===== src/rtl/risc_control_fsm_pkg.sv =====
// Shared definitions for the RISC control sequencer: opcodes, state encoding,
// PC update selectors, write-back source codes and opcode classifiers.
package risc_control_fsm_pkg;

    localparam logic [3:0] OP_LD   = 4'h0;
    localparam logic [3:0] OP_ST   = 4'h1;
    localparam logic [3:0] OP_ADD  = 4'h2;
    localparam logic [3:0] OP_SUB  = 4'h3;
    localparam logic [3:0] OP_INV  = 4'h4;
    localparam logic [3:0] OP_LSL  = 4'h5;
    localparam logic [3:0] OP_LSR  = 4'h6;
    localparam logic [3:0] OP_AND  = 4'h7;
    localparam logic [3:0] OP_OR   = 4'h8;
    localparam logic [3:0] OP_SLT  = 4'h9;
    localparam logic [3:0] OP_BEQ  = 4'hB;
    localparam logic [3:0] OP_BNE  = 4'hC;
    localparam logic [3:0] OP_JMP  = 4'hD;
    localparam logic [3:0] OP_HALT = 4'hF;

    localparam logic WB_ALU = 1'b0;
    localparam logic WB_MEM = 1'b1;

    typedef enum logic [2:0] {
        S_IDLE,
        S_FETCH,
        S_DECODE,
        S_EXEC,
        S_MEM,
        S_WB,
        S_HALT
    } state_t;

    typedef enum logic [2:0] {
        PC_HOLD,
        PC_RESET,
        PC_INC,
        PC_BRANCH,
        PC_JUMP
    } pc_op_t;

    function automatic logic is_alu(input logic [3:0] op);
        case (op)
            OP_ADD, OP_SUB, OP_INV, OP_LSL, OP_LSR,
            OP_AND, OP_OR, OP_SLT: return 1'b1;
            default:               return 1'b0;
        endcase
    endfunction

    function automatic logic is_branch(input logic [3:0] op);
        return (op == OP_BEQ) || (op == OP_BNE);
    endfunction

    function automatic logic is_mem(input logic [3:0] op);
        return (op == OP_LD) || (op == OP_ST);
    endfunction

endpackage


===== src/rtl/risc_control_fsm_pc_unit.sv =====
// Program counter register with its next-pc selection (hold/reset/increment/branch/jump).
module risc_control_fsm_pc_unit
    import risc_control_fsm_pkg::*;
#(
    parameter logic [15:0] RESET_PC = 16'h0000
) (
    input  logic        clk,
    input  logic        rst,
    input  pc_op_t      pc_op,
    input  logic [11:0] field,
    output logic [15:0] pc
);

    logic [15:0] pc_plus1;
    logic [15:0] offset;
    logic [15:0] pc_next;

    assign pc_plus1 = pc + 16'd1;
    assign offset   = {{10{field[5]}}, field[5:0]};

    // NOTE: every combinational output gets a default first so no path can infer a latch.
    always_comb begin
        pc_next = pc;
        unique case (pc_op)
            PC_HOLD:   pc_next = pc;
            PC_RESET:  pc_next = RESET_PC;
            PC_INC:    pc_next = pc_plus1;
            PC_BRANCH: pc_next = pc_plus1 + offset;
            PC_JUMP:   pc_next = {pc_plus1[15:12], field};
            default:   pc_next = pc;
        endcase
    end

    // NOTE: sequential state uses non-blocking assignments only.
    always_ff @(posedge clk) begin
        if (rst) pc <= RESET_PC;
        else     pc <= pc_next;
    end

endmodule


===== src/rtl/risc_control_fsm.sv =====
// Multi-cycle control sequencer for the 16-bit RISC core: owns the PC and steps each
// instruction through FETCH/DECODE/EXEC/MEM/WB by handshaking with the datapath units.
module risc_control_fsm
    import risc_control_fsm_pkg::*;
#(
    parameter logic [15:0] RESET_PC  = 16'h0000,
    parameter int          WD_CYCLES = 64
) (
    input  logic        clk,
    input  logic        rst,
    input  logic        start,
    input  logic        inst_valid,
    input  logic [15:0] instruction,
    input  logic        alu_done,
    input  logic        alu_zero,
    input  logic        mem_done,
    output logic [15:0] pc,
    output logic        inst_req,
    output logic        decode_en,
    output logic [3:0]  opcode,
    output logic        alu_start,
    output logic        mem_read,
    output logic        mem_write,
    output logic        wb_en,
    output logic        wb_sel,
    output logic [2:0]  wb_addr,
    output logic        busy,
    output logic        halted,
    output logic        fault
);

    localparam int WD_W = $clog2(WD_CYCLES);

    state_t          state, state_next;
    pc_op_t          pc_op;
    logic [15:0]     ir;
    logic [3:0]      op;
    logic [WD_W-1:0] wd_cnt;
    logic            fault_q;
    logic            fault_set;
    logic            waiting;
    logic            handshake;
    logic            wd_expire;

    assign op = ir[15:12];

    risc_control_fsm_pc_unit #(.RESET_PC(RESET_PC)) u_pc (
        .clk   (clk),
        .rst   (rst),
        .pc_op (pc_op),
        .field (ir[11:0]),
        .pc    (pc)
    );

    assign waiting   = (state == S_FETCH) || (state == S_EXEC) || (state == S_MEM);
    assign handshake = ((state == S_FETCH) && inst_valid) ||
                       ((state == S_EXEC)  && alu_done)   ||
                       ((state == S_MEM)   && mem_done);
    // A handshake arriving on the last permitted cycle still wins over the watchdog.
    assign wd_expire = waiting && !handshake && (wd_cnt == WD_W'(WD_CYCLES - 1));

    always_ff @(posedge clk) begin
        if (rst) state <= S_IDLE;
        else     state <= state_next;
    end

    always_comb begin
        state_next = state;
        pc_op      = PC_HOLD;
        fault_set  = 1'b0;
        unique case (state)
            S_IDLE: if (start) begin
                state_next = S_FETCH;
                pc_op      = PC_RESET;
            end
            S_FETCH: if (inst_valid) state_next = S_DECODE;
            S_DECODE: begin
                if (op == OP_JMP) begin
                    state_next = S_FETCH;
                    pc_op      = PC_JUMP;
                end else if (op == OP_HALT) begin
                    state_next = S_HALT;
                end else if (is_alu(op) || is_branch(op) || is_mem(op)) begin
                    state_next = S_EXEC;
                end else begin
                    state_next = S_HALT;
                    fault_set  = 1'b1;
                end
            end
            S_EXEC: if (alu_done) begin
                if (is_mem(op)) begin
                    state_next = S_MEM;
                end else if (is_branch(op)) begin
                    state_next = S_FETCH;
                    pc_op      = (alu_zero ^ (op == OP_BNE)) ? PC_BRANCH : PC_INC;
                end else begin
                    state_next = S_WB;
                end
            end
            S_MEM: if (mem_done) begin
                if (op == OP_LD) begin
                    state_next = S_WB;
                end else begin
                    state_next = S_FETCH;
                    pc_op      = PC_INC;
                end
            end
            S_WB: begin
                state_next = S_FETCH;
                pc_op      = PC_INC;
            end
            S_HALT:  state_next = S_HALT;
            default: state_next = S_IDLE;
        endcase
        if (wd_expire) begin
            state_next = S_HALT;
            pc_op      = PC_HOLD;
            fault_set  = 1'b1;
        end
    end

    // Watchdog restarts on every state change, so it is zero on the first cycle of each state.
    always_ff @(posedge clk) begin
        if (rst) begin
            ir      <= '0;
            wd_cnt  <= '0;
            fault_q <= 1'b0;
        end else begin
            if ((state == S_FETCH) && inst_valid) ir <= instruction;
            if (state_next != state) wd_cnt <= '0;
            else if (waiting)        wd_cnt <= wd_cnt + WD_W'(1);
            if (fault_set) fault_q <= 1'b1;
        end
    end

    always_comb begin
        inst_req  = 1'b0;
        decode_en = 1'b0;
        alu_start = 1'b0;
        mem_read  = 1'b0;
        mem_write = 1'b0;
        wb_en     = 1'b0;
        wb_sel    = WB_ALU;
        wb_addr   = 3'd0;
        unique case (state)
            S_FETCH:  inst_req  = 1'b1;
            S_DECODE: decode_en = 1'b1;
            S_EXEC:   alu_start = (wd_cnt == '0);
            S_MEM: begin
                mem_read  = (op == OP_LD);
                mem_write = (op == OP_ST);
            end
            S_WB: begin
                wb_en   = 1'b1;
                wb_sel  = (op == OP_LD) ? WB_MEM : WB_ALU;
                wb_addr = (op == OP_LD) ? ir[8:6] : ir[5:3];
            end
            default: ;
        endcase
    end

    assign busy   = (state != S_IDLE) && (state != S_HALT);
    assign halted = (state == S_HALT);
    assign fault  = fault_q;
    assign opcode = op;

endmodule

===== config.mk =====
export PLATFORM = ihp-sg13g2
export DESIGN_NAME = risc_control_fsm
export DESIGN_NICKNAME = d
export VERILOG_FILES = /design/src/rtl/risc_control_fsm_pkg.sv /design/src/rtl/risc_control_fsm_pc_unit.sv /design/src/rtl/risc_control_fsm.sv
export SDC_FILE = /design/constraint.sdc
export NUM_CORES = 1
export LEC_CHECK = 0
export BUFFER_PORTS_ARGS = -buffer_cell sg13g2_buf_2
export CAP_MARGIN = 15
export CORE_MARGIN = 18
export CORE_UTILIZATION = 35
export DETAILED_ROUTE_END_ITERATION = 7
export GPL_TIMING_DRIVEN = 0
export PLACE_DENSITY_LB_ADDON = 0.05
export SLEW_MARGIN = 5
export SYNTH_ARGS = -nofsm -noshare
export SYNTH_HDL_FRONTEND = slang
export SYNTH_SLANG_ARGS = --single-unit

===== constraint.sdc =====
create_clock -name clk -period 1.66 [get_ports clk]
set_input_delay 0.332 -clock clk [delete_from_list [all_inputs] [get_ports clk]]
set_output_delay 0.332 -clock clk [all_outputs]
set_load 0.02 [all_outputs]

# After elaboration in Yosys (flattened, before gate mapping)
# Memories as Yosys holds them, arrays and structs flattened. A register that Yosys moved wholly into a read port is not among the register bits.
# Index checks and enable logic that the tools add are counted.
[word_totals] reg_bits=42 memories=1 inputBits=23 romBits=16
[classes] reduce_logical=21 eq_ne=18 mux=43 add_sub_neg=3 bitwise=1
[mem_list] name="(no name shown)" words=16 word_bits=1 read_ports=1 rd_ports_with_merged_regs=1 wr=0 line_no="risc_control_fsm_pkg.sv:42" rtl="case (op)"
[ops] op="$pmux 16 s4" n=1
[ops] op="$mux 3" n=15
[ops] op="$pmux 3 s7" n=1
[ops] op="$mux 1" n=18
[ops] op="$add 16x1->16 const B" n=1
[ops] op="$add 16x16->16" n=1
[ops] op="$eq 4x4->1 const B" n=4
[ops] op="$pmux 3 s5" n=1
[ops] op="$eq 3x2->1 const B" n=4
[ops] op="$eq 3x3->1 const B" n=4
[ops] op="$mux 2" n=5
[ops] op="$logic_or 1x1->1" n=8
[ops] op="$mux 4" n=2
[ops] op="$add 6x1->6 const B" n=1
[ops] op="$eq 3x1->1 const B" n=2
[ops] op="$eq 6x6->1 const B" n=1
[ops] op="$logic_and 1x1->1" n=6
[ops] op="$logic_not 6->1" n=1
[ops] op="$eq 4x1->1 const B" n=1
[ops] op="$logic_not 4->1" n=1
[ops] op="$reduce_bool 4->1" n=1
[ops] op="$logic_not 3->1" n=1
[ops] op="$ne 3x3->1" n=1
[ops] op="$ne 3x3->1 const B" n=1
[ops] op="other kinds (4)" n=4

# Depth between registers and ports, before layout
[logic_depth] depth_word=13 depth_mapped=12

# Cells and area by module
# From an unflattened synthesis, not the netlist that was laid out.
[hier_totals] cells_unflattened=610 area_unflattened_um2=7844.7
[by_module_without_submodules] module="risc_control_fsm_pc_unit" seq_area_each_um2=783.8 cells_each=384 area_each_um2=4546.2 instances=1
[by_module_without_submodules] module="risc_control_fsm" seq_area_each_um2=1322.7 cells_each=226 area_each_um2=3298.5 instances=1

# Worst setup path after synthesis
# Ideal clock, no wire load.
[synth_timing] kind="reg2reg" from="register u_pc.pc[2]" to="register u_pc.pc[13]" path_slack_ns=-0.176 arrival_time_ns=1.717 path_stages_with_launch=11 n_path_buf=1 synth_period_minus_slack_ns=1.836 setup_time_ns=0.119 path_cell_list="dfrbpq_1 buf_16 and4_2 nand4_1 xnor2_1 and4_1 o21ai_1 or3_1 a221oi_1 mux2_1 a21o_1"
[synth_between] elab_chain_cells=3
[synth_lines] item="from (decl)" line_no="risc_control_fsm_pc_unit.sv:11" rtl="output logic [15:0] pc"
[synth_lines] item="from (signal assigned)" line_no="risc_control_fsm_pc_unit.sv:37" rtl="else pc <= pc_next;"
[synth_lines] item="$add 16x1->16 (*)" line_no="risc_control_fsm_pc_unit.sv:18" rtl="assign pc_plus1 = pc + 16'd1;"
[synth_lines] item="$add 16x16->16" line_no="risc_control_fsm_pc_unit.sv:28" rtl="PC_BRANCH: pc_next = pc_plus1 + offset;"
[synth_lines] item="$pmux 16 s4 (*)" line_no="risc_control_fsm_pc_unit.sv:24" rtl="unique case (pc_op)"
# Every way passes the cells marked *; elsewhere a longest branch is shown, timed or not.
# A chain may end at the register's enable or synchronous reset.

# Final worst setup path
[layout_timing] from="register u_pc.pc[6]" to="register u_pc.pc[15]"
# The elaborated chain is that of the path after synthesis.

==> impl_summary.log <==
INFO  metric min_period = approximately 1.9 ns
INFO  metric violations_in_the_final_reports = setup timing
INFO  metric first_global_vias = about 4300
INFO  metric crit_fanout = 8
INFO  metric floorplan.rows = 37
INFO  metric metal2_routed_length = approximately 9900 um
INFO  metric avgSynthCellArea = approximately 13 sq um
INFO  metric vias_per_std_cell = a little under 6
INFO  metric clock_root_buffer = sg13g2_buf_8
INFO  metric worstPathRequired = around 1.7 ns
INFO  metric chipWidth = about 180 um
INFO  metric tapCellCount = 0
INFO  metric drtAntennaViolNets = 0
INFO  metric detail_route.drc_violations = 0
INFO  metric synth_largest_type_area_fraction = between 30% and 40%
INFO  metric route.vias.total = around 4500
INFO  metric clock.fmax = approximately 540 MHz
INFO  metric ys_ff_latch = 43
INFO  metric synth_top_cells_by_area = sg13g2_dfrbpq_1, sg13g2_nand2_1, sg13g2_a21oi_1
INFO  metric clock_skew = about 0.0054 ns
INFO  metric ys_warn_count = 1
INFO  metric power.ir.vdd_worst = 6.61 mV
INFO  metric timing.critical_path.arrival = between 1.5 and 2 ns
INFO  metric length_of_the_first_detailed_routing_pass_in_iterations = 4
INFO  metric dieArea = 0.0314 sq mm
INFO  metric timing.slew.headroom = between 80% and 90%
INFO  metric synth_ff_type = sg13g2_dfrbpq_1
INFO  metric number_of_max_fanout_violations_in_the_final_report = 0
INFO  metric grt_start_max_net_pins = 9
INFO  metric postCtsHoldBufs = 0
INFO  metric ios = between 50 and 60
INFO  metric die_h = roughly 180 um
INFO  metric place_ws = -0.478 ns
INFO  metric cts.sinks = 43
INFO  metric place_hpwl = 14000 um
INFO  metric clock_path_buffers = 2
INFO  metric initial_antenna_violation_count = 0
INFO  metric post-route-util = 47.8%
INFO  metric setup_total_negative_slack = -1.16 ns
INFO  metric crit_path_start_kind = register
INFO  metric grt_setup_unrepaired = yes
INFO  metric drive_gt1_share = 24.8%
INFO  metric global_route.overflow_total = 0
INFO  metric synth_cell_type_count = 40
INFO  metric setup_viol_count_final = 9
INFO  metric buffer_ports.inserted = 55
INFO  metric power.density_cell_area = around 290 mW/mm^2
INFO  metric critPathCaptureType = register
INFO  metric dr_wl_metal4 = around 1200 um
INFO  metric synth_cells = 530
INFO  metric hold_path.class = register to register
INFO  metric final_nets = around 770
INFO  metric synth.yosys.seq_area_share = 30.2%
INFO  metric metal3_wl_post_dr = just over 8000 um
INFO  metric static-leakage-power = ~690 nW
INFO  metric timing_hold_violations_final = 0
INFO  metric antenna_cells = 0
INFO  metric status = finished with violations
INFO  metric tritoncts.num_buffers = 9
INFO  metric highest-signal-layer = Metal5
INFO  metric path_clk_slew = about 0.030 ns
INFO  metric synth_area = 0.00698 sq mm
INFO  metric post-route-period-util = 112%
INFO  metric grtUsageTotal = roughly 8%
INFO  metric path_class = register to register
INFO  metric final_max_slew_viol_count = 0
INFO  metric fp.coreArea = 0.0197 sq mm
INFO  metric worstSkewPairLatency = 0.18 ns
INFO  metric synth.largest_area_cell = sg13g2_dfrbpq_1
INFO  metric finalWirelength = between 15000 and 20000 um
INFO  metric global_route_wire_length_before_repair = around 29000 um
INFO  metric worst_slack = -0.197 ns
INFO  metric max_cap_violations = 0
INFO  metric dr.first_iter.drc_count = between 200 and 300
INFO  metric tritoncts = built
INFO  metric start_util = 35.5%
INFO  metric routedWlPerCell = 25.4 um
INFO  metric max_h_tree_level = 3
INFO  metric worstMarginPinSlew = about 0.25 ns
INFO  metric areaGrowthSynthToFinish = 34.5%
INFO  metric gp_congestion = 0.510
-- cell usage after synthesis, types with 7 or more instances --
cell	n
sg13g2_xnor2_1	23
sg13g2_nand2_1	89
sg13g2_xor2_1	14
sg13g2_buf_8	10
sg13g2_a22oi_1	11
sg13g2_dfrbpq_1	43
sg13g2_nor2b_1	10
sg13g2_nor2_1	40
sg13g2_and2_1	7
sg13g2_inv_1	16
sg13g2_nor4_1	12
sg13g2_mux2_1	7
sg13g2_a21o_1	9
sg13g2_buf_4	9
sg13g2_nand4_1	7
sg13g2_nand3_1	21
sg13g2_buf_1	27
sg13g2_and3_1	7
sg13g2_a21oi_1	51
sg13g2_buf_2	8
sg13g2_o21ai_1	43
sg13g2_a221oi_1	11
sg13g2_nor3_1	16
-- metrics by stage --
stage               power [W]  hold slack, ns  instance area [sq um]  cells
global route          0.00283           0.311                   9390    755
finish                0.00271           0.316                   9390    755
detailed placement    0.00189           0.311                   8010    657
floorplan             0.00176           0.279                   7290    572
CTS                   0.00268           0.314                   8970    731
global placement      0.00188           0.307                   7790    627
-- state kept, by name, summed over array words and instances (netlist names), named ones only --
signal / flops
wd_cnt: 6
u_pc.pc: 16
fault: 1
ir: 16
state: 3
-- cell families after synthesis --
kind of cell	share of synthesized area [%]
AOI/OAI and AO/OA	18.5
DFF	30.2
xor gates and xnor gates	7.69
and+or+nand+nor	30.6
muxes	1.82
buffers and inverters	11.1
other	0.104
-- metal layers --
metal | vias to the layer above | GRT usage, %
Metal3 | 186 | 12.2
Metal5 | - | 0
Metal1 | 2270 | -
Metal2 | 2011 | 20.7
Metal4 | 2 | 0.751
-- worst max-delay path: stages (launching register included) --
cell and delay, ns:
sg13g2_dfrbpq_1 0.18, sg13g2_buf_4 0.10, sg13g2_buf_8 0.08, sg13g2_nand4_1 0.13, sg13g2_buf_1 0.10, sg13g2_buf_1 0.07
sg13g2_buf_1 0.06, sg13g2_buf_1 0.07, sg13g2_buf_1 0.07, sg13g2_buf_1 0.06, sg13g2_buf_1 0.07, sg13g2_nor4_2 0.09
sg13g2_a22oi_1 0.12, sg13g2_nor3_2 0.14, sg13g2_o21ai_1 0.08, sg13g2_and2_1 0.08, sg13g2_a221oi_1 0.18
-- power breakdown --
group	total [W]	switching (W)	internal (W)
combinational	0.000491	0.000274	0.000216
sequential	0.00148	0.0000209	0.00146
clock	0.000743	0.000321	0.000422
total	0.00271	0.000616	0.00210
-- area by class of cell --
class | count | area [sq um]
Multi-Input combinational cell | 414 | 4310
Clock inverter | 5 | 27.2
Clock buffer | 11 | 227
Buffer | 46 | 601
Tie cell | 43 | 312
Inverter | 17 | 99.8
Timing Repair Buffer | 176 | 1690
Fill cell | 1253 | 10300
Sequential cell | 43 | 2120
-- placed cells by master, fill, tap and decap left out, drive strengths merged, types with 11 or more instances in the layout --
master,netlist,layout
a21oi,53,53
a221oi,11,11
a22oi,11,11
buf,55,233
dfrbpq,43,43
inv,17,22
nand2,91,91
nand3,21,21
nor2,40,40
nor3,20,20
nor4,12,12
o21ai,43,43
tiehi,1,43
xnor2,23,23
xor2,14,14
-- repair_timing --
item,4_1_cts,5_1_grt
setup buffers,64,31
gates resized for setup,70,45
setup endpoints to repair,27,26
pin swaps,33,45
-- worst paths after layout --
check                           startpoint          end  slack, ns  cells after the start
worst max-delay path            u_pc.pc[6]  u_pc.pc[15]      -0.20                     16
worst min-delay path                 ir[9]        ir[9]       0.32                      2
worst max register to register  u_pc.pc[6]  u_pc.pc[15]      -0.20                     16
worst min register to register       ir[9]        ir[9]       0.32                      2
Note: power is estimated with default switching activity, not from simulation.
